## src/rtl/ahb_mem_arbiter.sv

```systemverilog
// Two-port AHB-Lite arbiter in front of one synchronous SRAM port.
// Port 0 is the CPU side, port 1 the DMA/debug side. Each port captures its
// address phase into a pending slot; one slot is served per memory access with
// round-robin priority on ties. Writes finish with zero wait states and reads
// with one wait state.
module ahb_mem_arbiter #(
  parameter int unsigned ADDR_WIDTH = 32
) (
  input  logic                  clk,
  input  logic                  reset,
  // Port 0 (CPU)
  input  logic                  s0_HSEL,
  input  logic                  s0_HREADY,
  input  logic [1:0]            s0_HTRANS,
  input  logic [2:0]            s0_HSIZE,
  input  logic                  s0_HWRITE,
  input  logic [ADDR_WIDTH-1:0] s0_HADDR,
  input  logic [31:0]           s0_HWDATA,
  output logic [31:0]           s0_HRDATA,
  output logic                  s0_HREADYOUT,
  output logic                  s0_HRESP,
  // Port 1 (DMA/debug)
  input  logic                  s1_HSEL,
  input  logic                  s1_HREADY,
  input  logic [1:0]            s1_HTRANS,
  input  logic [2:0]            s1_HSIZE,
  input  logic                  s1_HWRITE,
  input  logic [ADDR_WIDTH-1:0] s1_HADDR,
  input  logic [31:0]           s1_HWDATA,
  output logic [31:0]           s1_HRDATA,
  output logic                  s1_HREADYOUT,
  output logic                  s1_HRESP,
  // SRAM port
  output logic                  mem_en,
  output logic                  mem_we,
  output logic [3:0]            mem_be,
  output logic [ADDR_WIDTH-1:0] mem_addr,
  output logic [31:0]           mem_wdata,
  input  logic [31:0]           mem_rdata
);

  typedef enum logic {StIdle, StRd} state_e;

  state_e                r_state, w_state_d;
  logic [1:0]            r_pend;
  logic [ADDR_WIDTH-1:0] r_addr [2];
  logic [2:0]            r_size [2];
  logic [1:0]            r_write;
  logic                  r_rr_last, w_rr_last_d;
  logic                  r_rd_port, w_rd_port_d;

  logic [1:0]            w_accept;
  logic [1:0]            w_complete;
  logic                  w_issue;
  logic                  w_gnt;
  logic [2:0]            w_sel_size;
  logic [1:0]            w_sel_lo;
  logic [3:0]            w_be;
  logic                  w_unused;

  // Only HTRANS[1] distinguishes NONSEQ/SEQ from IDLE/BUSY.
  assign w_unused = s0_HTRANS[0] ^ s1_HTRANS[0];

  assign w_accept[0] = s0_HSEL & s0_HTRANS[1] & s0_HREADY;
  assign w_accept[1] = s1_HSEL & s1_HTRANS[1] & s1_HREADY;

  // Address-phase capture; a new capture overrides a same-cycle completion.
  always_ff @(posedge clk or posedge reset) begin
    if (reset) begin
      r_pend    <= '0;
      r_write   <= '0;
      r_addr[0] <= '0;
      r_addr[1] <= '0;
      r_size[0] <= '0;
      r_size[1] <= '0;
    end else begin
      r_pend <= w_accept | (r_pend & ~w_complete);
      if (w_accept[0]) begin
        r_addr[0]  <= s0_HADDR;
        r_size[0]  <= s0_HSIZE;
        r_write[0] <= s0_HWRITE;
      end
      if (w_accept[1]) begin
        r_addr[1]  <= s1_HADDR;
        r_size[1]  <= s1_HSIZE;
        r_write[1] <= s1_HWRITE;
      end
    end
  end

  // FSM and arbitration state registers.
  always_ff @(posedge clk or posedge reset) begin
    if (reset) begin
      r_state   <= StIdle;
      r_rr_last <= 1'b1;
      r_rd_port <= 1'b0;
    end else begin
      r_state   <= w_state_d;
      r_rr_last <= w_rr_last_d;
      r_rd_port <= w_rd_port_d;
    end
  end

  // Grant selection, completion strobes and next state.
  always_comb begin
    w_state_d   = r_state;
    w_rr_last_d = r_rr_last;
    w_rd_port_d = r_rd_port;
    w_complete  = '0;
    w_issue     = 1'b0;
    w_gnt       = 1'b0;
    unique case (r_state)
      StIdle: begin
        if (|r_pend) begin
          w_issue = 1'b1;
          if (&r_pend) begin
            w_gnt       = ~r_rr_last;
            w_rr_last_d = ~r_rr_last;
          end else begin
            w_gnt = r_pend[1];
          end
          if (r_write[w_gnt]) begin
            w_complete[w_gnt] = 1'b1;
          end else begin
            w_state_d   = StRd;
            w_rd_port_d = w_gnt;
          end
        end
      end
      StRd: begin
        // Read data is on mem_rdata this cycle; no new grant here.
        w_complete[r_rd_port] = 1'b1;
        w_state_d             = StIdle;
      end
      default: w_state_d = StIdle;
    endcase
  end

  // Byte-lane enables from the granted port's registered size and offset.
  always_comb begin
    w_sel_size = r_size[w_gnt];
    w_sel_lo   = r_addr[w_gnt][1:0];
    case (w_sel_size)
      3'b000:  w_be = 4'b0001 << w_sel_lo;
      3'b001:  w_be = w_sel_lo[1] ? 4'b1100 : 4'b0011;
      default: w_be = 4'b1111;
    endcase
  end

  // Memory strobe; every field is held at zero when nothing is issued.
  always_comb begin
    mem_en    = 1'b0;
    mem_we    = 1'b0;
    mem_be    = '0;
    mem_addr  = '0;
    mem_wdata = '0;
    if (w_issue) begin
      mem_en   = 1'b1;
      mem_we   = r_write[w_gnt];
      mem_be   = w_be;
      mem_addr = r_addr[w_gnt];
      if (r_write[w_gnt]) begin
        mem_wdata = w_gnt ? s1_HWDATA : s0_HWDATA;
      end
    end
  end

  assign s0_HREADYOUT = ~r_pend[0] | w_complete[0];
  assign s1_HREADYOUT = ~r_pend[1] | w_complete[1];
  assign s0_HRDATA    = mem_rdata;
  assign s1_HRDATA    = mem_rdata;
  assign s0_HRESP     = 1'b0;
  assign s1_HRESP     = 1'b0;

endmodule

```

## config.mk

```make
export PLATFORM = ihp-sg13g2
export DESIGN_NAME = ahb_mem_arbiter
export DESIGN_NICKNAME = d
export VERILOG_FILES = /design/src/rtl/ahb_mem_arbiter.sv
export SDC_FILE = /design/constraint.sdc
export NUM_CORES = 1
export LEC_CHECK = 0
export ABC_AREA = 1
export BUFFER_PORTS_ARGS = -buffer_cell sg13g2_buf_2
export CORE_UTILIZATION = 25
export DETAILED_ROUTE_END_ITERATION = 7
export SLEW_MARGIN = 5
export SYNTH_ARGS = -nofsm -noshare
export SYNTH_HDL_FRONTEND = slang
export SYNTH_SLANG_ARGS = --single-unit
```

## constraint.sdc

```tcl
create_clock -name clk -period 1.85 [get_ports clk]
set_clock_uncertainty 0.15 [all_clocks]
set_input_delay 0.185 -clock clk [delete_from_list [all_inputs] [get_ports clk]]
set_output_delay 0.185 -clock clk [all_outputs]
set_load 0.01 [all_outputs]
```

==> results.ini, run 1 <==
[worst_setup_path]
rrSetupSlack_ns=0.66
crit_path_max_fanout=6
startpoint_type=flip-flop
path_cells=inv_4 > nor2_2 > nand2_2 > buf_1 > buf_2 > nand2_1 > nand2_1 > nand2_1 > nand2_1 > nand2_1 > nand2_1 > buf_2
cpPeakStageDelay_ns=0.21
cp-end-kind=primary output
cp_common_cell=nand2_1
critPathRequiredTime_ns=1.51
cp_data_arrival_time_ns=1.40
cpLargestDelayFamily=simple AND/OR/NAND/NOR gates
critPathKind=reg2out
cpMaxStageDelayCell=dfrbpq_2
crit_buf_inv=4

[placed_design]
dp_hpwl_mm=17.8
io_buffer_count=215
dp.cells=717
gp_congestion=0.575

[min_path]
holdCritPathClass=in2reg

[detailed_routing]
drc_errors=0
drtAntennaViolNets=0
drt-total-wl_mm=22.8
routedWlPerCell_um=28.0
vias_per_cell=5.30
drt_iter0_drc=149
drtPass1Iterations=4
vias=4325

[yosys]
syn_inst=534
synth.area.top_cells=dfrbpq_1 (47%), mux2_1 (8.4%), nand2_1 (8.0%)
synth-seq-cells=77
synth-simple-area-share_pct=13.5
synth_largest_area_cell=dfrbpq_1
synth_top_area_share_pct=47.0
synth.distinct_cells=23
synthMuxAreaShare_pct=8.37
synth_xor_area_share_pct=0.181
ys_seq_area_share_pct=47.0
synth_compound_area_share_pct=17.0
synth_comb_area_leader=compound AO/OA/AOI/OAI gates
netlist_area_sq_um=8030
yosysWarnings=1
syn_avg_cell_area_sq_um=15.0

[layout]
layout-drive-gt1-share_pct=37.4
area_growth_pct=46.7
filler_cell_count=1991
fin_nets=993
antenna_cells=0
final_cells=816
fin_util_pct=37.1

[timing]
layout_worst_path_cycle_share_pct=93.7
drv_fanout=1
setup_viol=0
slew_headroom_pct=79.9
fin_tns_setup_ns=0
fin_crit_ns=1.73
finalHoldViolCount=0
fmax_mhz=577
slew_viol_final=0
worst_pin_slew_ns=0.505

[outcome]
status=finished, violations left
failed_checks=fanout limit

[clocking]
clock_path_buffers=2
clkTransAtPathRegs_ns=0.03
htreeDepth=4
clkLatencyLatePin_ns=0.30
cts-root-buf=buf_8
cts_tree=built
cts_buffers=17
cts.sinks=77

[floorplanning]
dieArea_sq_um=45900
row_count=47
die_h_um=214
ios=316
initial_core_util_pct=25.3
die_w_um=214
core_area_sq_um=31700
nWellTaps=0

[pwr]
ir_worst_vdd_uv=7200
p_leak_nw=1350
p_per_area_nw_per_um2=622

[global_route]
grt_pass1_wl_mm=32.8
metal2_usage_pct=14.6
grt_max_degree=17
groute.layer.metal3.usage_pct=11.1
use_metal4_pct=0.222
grt.total_usage_pct=6.40
antenna_found_initial=0
grt_pass1_vias=4609
busiest_layer=Metal2
overflow=0

[job]
cap_violations=0

-- worst min-delay path, stage by stage --
cell	delay, ns
buf_2	0.06
nand3_1	0.10
mux2_1	0.12
-- cells by family (layout without fill, tap and decap cells) --
kind of cell,after synthesis,after routing
AOI/OAI and AO/OA,130,130
xor gates and xnor gates,1,1
buffers and inverters,144,425
DFF,77,77
muxes,37,37
other,1,2
and+or+nand+nor,144,144
-- power breakdown --
| part | total, mW | internal, mW | switching [mW] |
|---|---|---|---|
| Combinational | 2.76 | 1.17 | 1.59 |
| Clock | 1.86 | 1.30 | 0.561 |
| Sequential | 2.71 | 2.61 | 0.0999 |
-- layer usage --
metal,share of wire (%),up-vias,wire length [um]
Metal1,-,2295,-
Metal2,49,1934,11100
Metal3,49,94,11300
Metal4,1.9,2,437
Metal5,0.057,-,13
-- path summary, 6_finish.rpt --
| check | cells after the start | startpoint | end |
|---|---|---|---|
| worst max-delay path | 12 | r_pend[1] | mem_be[0] |
| worst min-delay path | 3 | s1_HSEL | r_addr[10] |
| worst max register to register | 6 | r_pend[0] | r_rd_port |
| worst min register to register | 2 | r_addr[60] | r_addr[60] |
| max in group asynchronous | 5 | reset | r_addr[32] |
| min in group asynchronous | 3 | reset | r_addr[20] |
-- layout by cell type, fill, tap and decap left out --
cell             n
buf_8            4
inv_4            2
a221oi_1         2
nand2_1         88
dfrbpq_1        76
tielo            2
buf_4            8
nor2_1          40
xnor2_1          1
inv_2            2
dlygate4sd3_1   73
buf_1           44
inv_1           44
dfrbpq_2         1
mux2_1          37
a21o_1           1
a21oi_2         32
nor3_2           1
buf_2          231
o21ai_1         30
inv_8            1
buf_16          16
a21oi_1         65
nand2_2          4
nand3_1          8
nor2_2           3
-- registers in the layout (all words and copies together), names as in the netlist --
signal     cells
r_write        2
r_state        1
r_pend         2
r_rd_port      1
r_size         6
r_rr_last      1
r_addr        64
-- Yosys cell counts (all sizes together) --
master  instances
inv            46
nand2          92
tielo           1
buf            98
dfrbpq         77
a21oi          97
a21o            1
nor2           43
a221oi          2
o21ai          30
mux2           37
nand3           8
xnor2           1
nor3            1
-- stage by stage --
step	cell area [sq um]	hold WS, ns	setup WS, ns	power, mW
after detailed placement	9660	0.133	0.261	5.24
after floorplan	8030	0.110	0.633	4.26
final	11800	0.0942	0.117	7.33
after global placement	9660	0.122	0.258	5.21
after CTS	11600	0.0877	0.000318	7.22
after global routing	11800	0.143	-0.0199	7.73
-- what timing repair did --
action,4_1_cts,5_1_grt
setup endpoints to repair,26,64
endpoints found under the hold margin,74,0
hold buffers,73,0
setup buffers,1,5
pin swaps,1,4
gates resized for setup,4,30
gates cloned,0,0
-- cell type report --
| type | count | area, sq um | share of cell area [%] |
|---|---|---|---|
| timing repair buffer | 359 | 3790 | 32.2 |
| sequential | 77 | 3770 | 32.1 |
| multi-input combinational | 312 | 3150 | 26.7 |
| clock buffer | 17 | 749 | 6.36 |
| inverter | 46 | 278 | 2.36 |
| clock inverter | 3 | 16.3 | 0.139 |
| tie | 2 | 14.5 | 0.123 |
(Power assumes the default switching activity.)
==> inputs of run 2 (changes only) <==
Settings changed: BUFFER_PORTS_ARGS -buffer_cell sg13g2_buf_2 to -buffer_cell sg13g2_buf_4.
==> results.ini, run 2 (synthesis results as in run 1) <==
[outcome]
status=finished, violations left
failed_checks=fanout limit

[layout]
mostFrequentLayoutCell=buf_4
antenna_cells=0  ; unchanged
regMostFlops=r_addr
fin_nets=988  ; -0.50%
area_growth_pct=60.5
layout-drive-gt1-share_pct=36.4  ; -1.0 points
largest_reg_flops=64  ; unchanged
fin_area_sq_um=12900  ; +9.4%
top_regs=r_addr: 64 flops, r_size: 6 flops
final_cells=811  ; -0.61%
filler_cell_count=1946  ; -2.3%
final_cell_mix=buf_4 (222), nand2_1 (88), dfrbpq_1 (76), dlygate4sd3_1 (73), a21oi_1 (65)

[floorplanning]
dieArea_sq_um=45900  ; unchanged
die_h_um=214  ; unchanged
die_w_um=214  ; unchanged
nWellTaps=0  ; unchanged
ios=316  ; unchanged
core_area_sq_um=31700  ; unchanged
initial_core_util_pct=25.3  ; unchanged
row_count=47  ; unchanged

[timing]
setup_viol=0  ; unchanged
slew_headroom_pct=81.8  ; +2.0 points
hold-worst-slack_ns=0.0995  ; +0.00524 ns
fin_ws_ns=0.110  ; -0.00652 ns
slew_viol_final=0  ; unchanged
fin_tns_setup_ns=0  ; unchanged
finalHoldViolCount=0  ; unchanged
rsz0062_at_grt=yes
layout_worst_path_cycle_share_pct=94.0  ; +0.35 points
fmax_mhz=575  ; -0.37%
worst_pin_slew_ns=0.456  ; -0.0493 ns
drv_fanout=1  ; unchanged
fin_crit_ns=1.74  ; +0.00652 ns

[detailed_routing]
drtPass1Iterations=4  ; unchanged
vias=4163  ; -3.7%
drt-total-wl_mm=22.6  ; -1.1%
drtAntennaViolNets=0  ; unchanged
routedWlPerCell_um=27.8  ; -0.46%
vias_per_cell=5.13  ; -3.2%
drt_iter0_drc=163  ; +9.4%
drc_errors=0  ; unchanged

[worst_setup_path]
cpPeakStageDelay_ns=0.22  ; about the same
cp_data_arrival_time_ns=1.40  ; about the same
r2r_start=r_pend[0]
cpMaxStageDelayCell=dfrbpq_2
path_cells=inv_4 > nor2_2 > nand2_2 > buf_8 > buf_4 > buf_2 > buf_2 > nand2_1 > a21oi_2 > buf_4
startpoint_type=flip-flop
critPathLaunch=r_pend[1]
critPathKind=reg2out
crit_path_max_fanout=8  ; +2
crit_buf_inv=6  ; +2
critPathRequiredTime_ns=1.51  ; about the same
cp-end-kind=primary output
cpLargestDelayFamily=buffers and inverters

[placed_design]
place_area_sq_um=10800  ; +12%
post-place-ws_ns=0.261  ; +0.000591 ns
dp.cells=716  ; -0.14%
dp_hpwl_mm=18.4  ; +3.3%
io_buffer_count=215  ; unchanged
gp_congestion=0.559  ; -2.8%

[pwr]
ir_worst_vdd_uv=5970  ; -17%
p_per_area_nw_per_um2=599  ; -3.7%
p_leak_nw=1310  ; -3.3%

[global_route]
antenna_found_initial=0  ; unchanged
grt_max_degree=17  ; unchanged
grt.total_usage_pct=6.37  ; -0.036 points
grt_pass1_vias=4389  ; -4.8%
overflow=0  ; unchanged
grt_pass1_wl_mm=32.3  ; -1.6%

[min_path]
hold_start=s0_HSEL
holdCritPathClass=in2reg

[clocking]
cts-root-buf=buf_8
clkTransAtPathRegs_ns=0.03  ; about the same
cts_tree=built
clkLatencyLatePin_ns=0.29  ; about the same
cts_buffers=17  ; unchanged
cts.sinks=77  ; unchanged
clock_path_buffers=2  ; unchanged
htreeDepth=4  ; unchanged

[job]
cap_violations=0  ; unchanged

run 2: cell types whose count changed in the layout (fill, tap and decap cells not counted):
cell    previous run  this run
buf_1             44        47
buf_4              8       222
nor3_2             1         0
nor2_1            40        41
buf_2            231         9
nor3_1             0         1
nor2_2             3         2
run 2: final timing paths:
path                                end  slack [ns]  cells past startpoint
min                          r_addr[41]         0.1                      3
min reg2reg                   r_rr_last        0.14                      1
max in group asynchronous    r_addr[61]        0.63                      5
min in group asynchronous     r_size[1]        0.40                      3
max reg2reg                   r_rd_port        0.69                      5
max                        mem_wdata[2]        0.11                     10
run 2: what timing repair did:
item / CTS / global route
gates resized for setup: 2 / 20
endpoints found under the hold margin: 72 / 4
setup buffers: 0 / 2
hold buffers: 72 / 1
pin swaps: 0 / 3
endpoints found under the setup margin: 16 / 40
run 2: metrics by stage:
step / utilization [%] / power (mW)
CTS: 40.2 / 7.64
global route: 40.6 / 8.12
global placement: 34.0 / 5.65
finish: 40.6 / 7.72
detailed placement: 34.0 / 5.67
floorplan: - / 4.26
run 2: area by class of cell:
| cell class | count | area, sq um | area share [%] |
|---|---|---|---|
| Sequential cell | 77 | 3770 | 29.3 |
| Clock inverter | 3 | 16.3 | 0.127 |
| Timing Repair Buffer | 354 | 4910 | 38.1 |
| Clock buffer | 17 | 749 | 5.82 |
| Inverter | 46 | 278 | 2.16 |
| Multi-Input combinational cell | 312 | 3140 | 24.4 |
| Tie cell | 2 | 14.5 | 0.113 |
run 2: where the power goes:
part           total, mW  switching [mW]  internal, mW
sequential          2.71           0.101          2.61
combinational       3.17            1.62          1.55
clock               1.84           0.541          1.30
total               7.72            2.26          5.46
run 2: per-layer routing:
layer / global-route usage (%) / wire [um] / up-vias / share of wire, %
Metal1: - / - / 2276 / -
Metal2: 14.5 / 10900 / 1822 / 48
Metal3: 11.1 / 11400 / 65 / 51
Metal4: 0.222 / 265 / 0 / 1.2
Metal5: 0 / 0 / - / 0
run 2: worst register-to-register path, stage delays in order (launching register included):
cell and delay (ns):
dfrbpq_1 0.20, inv_1 0.06, a21oi_2 0.11, buf_1 0.21, nand3_1 0.19, o21ai_1 0.11
==> inputs of run 3 (changes only) <==
Settings changed: CORE_UTILIZATION 25 to 41, PLACE_DENSITY set to 0.79.
==> results.ini, run 3 (synthesis results as in run 1) <==
[floorplanning]
ios=316  ; unchanged
row_count=36  ; -23%
dieArea_sq_um=30600  ; -33%
core_area_sq_um=18900  ; -40%
nWellTaps=0  ; unchanged
die_h_um=175  ; -18%
initial_core_util_pct=42.4  ; +17 points
die_w_um=175  ; -18%

[layout]
fin_nets=984  ; -0.40%
final_cells=807  ; -0.49%
antenna_cells=0  ; unchanged
multi_input_area_sq_um=3130  ; -0.12%
layout-drive-gt1-share_pct=36.7  ; +0.30 points
fin_util_pct=67.6  ; +27 points
final_cell_mix=buf_4 (223), nand2_1 (89), dfrbpq_1 (76), dlygate4sd3_1 (73), a21oi_1 (65)
filler_cell_count=835  ; -57%
top_regs=r_addr: 64 flops, r_size: 6 flops
regMostFlops=r_addr
largest_reg_flops=64  ; unchanged
mostFrequentLayoutCell=buf_4
area_growth_pct=59.6
regArea_sq_um=3770  ; unchanged

[global_route]
grt.total_usage_pct=10.3  ; +3.9 points
grt_pass1_wl_mm=35.2  ; +9.1%
grt_max_degree=17  ; unchanged
grt_pass1_vias=4642  ; +5.8%
antenna_found_initial=0  ; unchanged
overflow=0  ; unchanged

[detailed_routing]
drt_iter0_drc=236  ; +45%
drc_errors=0  ; unchanged
routedWlPerCell_um=29.0  ; +4.2%
drt-total-wl_mm=23.4  ; +3.7%
vias=4423  ; +6.2%
drtAntennaViolNets=0  ; unchanged
vias_per_cell=5.48  ; +6.8%
drtPass1Iterations=4  ; unchanged

[placed_design]
dp.cells=712  ; -0.56%
io_buffer_count=215  ; unchanged
gp_congestion=0.594  ; +6.3%
dp_hpwl_mm=18.1  ; -1.8%

[clocking]
clkLatencyLatePin_ns=0.29  ; about the same
cts_tree=built
htreeDepth=4  ; unchanged
cts.sinks=77  ; unchanged
cts-root-buf=buf_8
cts_buffers=17  ; unchanged
clock_path_buffers=2  ; unchanged
clkTransAtPathRegs_ns=0.03  ; about the same

[worst_setup_path]
startpoint_type=flip-flop
critPathRequiredTime_ns=1.51  ; about the same
cpMaxStageDelayCell=dfrbpq_2
cp_data_arrival_time_ns=1.42  ; +0.02 ns
cp-end-kind=primary output
critPathKind=reg2out
crit_path_max_fanout=8  ; unchanged
cp_common_cell=buf_4
path_cells=inv_4 > nor2_2 > nand2_2 > inv_8 > buf_2 > buf_4 > buf_4 > nand2_1 > a21oi_2 > buf_4
cpPeakStageDelay_ns=0.21  ; about the same

[min_path]
holdCritPathClass=in2reg

[outcome]
status=finished, violations left
failed_checks=fanout limit

[timing]
layout_worst_path_cycle_share_pct=94.6  ; +0.56 points
slew_viol_final=0  ; unchanged
worst_pin_slew_ns=0.336  ; -0.120 ns
slew_headroom_pct=86.6  ; +4.8 points
fmax_mhz=571  ; -0.59%
drv_fanout=1  ; unchanged
finalHoldViolCount=0  ; unchanged
setup_viol=0  ; unchanged
fin_crit_ns=1.75  ; +0.0104 ns

[job]
cap_violations=0  ; unchanged

[pwr]
p_leak_nw=536  ; -59%
p_per_area_nw_per_um2=597  ; -0.35%
ir_worst_vdd_uv=25100  ; +320%

[run 3: cell type report]
cell class                 instances  share of cell area [%]
clock inverter                     3                   0.127
tie                                2                   0.113
timing repair buffer             350                    37.8
inverter                          46                    2.17
clock buffer                      17                    5.85
multi-input combinational        312                    24.5
sequential                        77                    29.5
[run 3: per-stage QoR]
| stage | TNS [ns] | power [mW] | setup WS (ns) | hold slack, ns | area (sq um) |
|---|---|---|---|---|---|
| finish | 0 | 7.65 | 0.0999 | 0.0175 | 12800 |
| detailed placement | 0 | 5.62 | 0.203 | 0.133 | 10800 |
| floorplan | 0 | 4.26 | 0.633 | 0.110 | 8030 |
| CTS | 0 | 7.60 | 0.00732 | 0.0127 | 12800 |
| global route | -0.000470 | 8.02 | -0.000470 | 0.0462 | 12800 |
| global placement | 0 | 5.54 | 0.241 | 0.125 | 10800 |
[run 3: report_power, final]
part / switching [mW] / internal [mW]
registers: 0.103 / 2.61
clock network: 0.530 / 1.30
logic: 1.63 / 1.48
total: 2.27 / 5.38
[run 3: worst paths after layout]
kind                       slack [ns]             to  depth (start not counted)       start
hold / removal                   0.02     r_addr[39]                          4     s0_HSEL
max in group asynchronous        0.59     r_addr[44]                          5       reset
setup reg to reg                 0.55      r_rd_port                          8   r_rr_last
min in group asynchronous        0.39      r_addr[8]                          3       reset
setup / recovery                  0.1  mem_wdata[22]                         10   r_pend[1]
hold reg to reg                  0.14     r_addr[58]                          2  r_addr[58]
[run 3: what timing repair did]
action | CTS | global route
setup buffers | 1 | 1
hold endpoints to repair | 74 | 0
gates cloned | 0 | 0
hold buffers | 73 | 0
resized for setup | 9 | 11
setup endpoints to repair | 32 | 48
pin swaps | 1 | 3
[run 3: metal layers]
| layer | global-route usage [%] | up-vias | part of all wire, % | wire length, um |
|---|---|---|---|---|
| Metal5 | 0 | - | 0.077 | 18 |
| Metal4 | 0.828 | 2 | 3.8 | 898 |
| Metal3 | 16.2 | 147 | 46 | 10700 |
| Metal2 | 25.3 | 1996 | 50 | 11700 |
| Metal1 | - | 2278 | - | - |
[run 3: worst max-delay path, delay by kind of cell (launching register included)]
| kind | cells | cell delay (ns) |
|---|---|---|
| buffers and inverters | 6 | 0.56 |
| AND/OR/NAND/NOR | 3 | 0.28 |
| flip-flops | 1 | 0.21 |
| AO/OA/AOI/OAI | 1 | 0.08 |
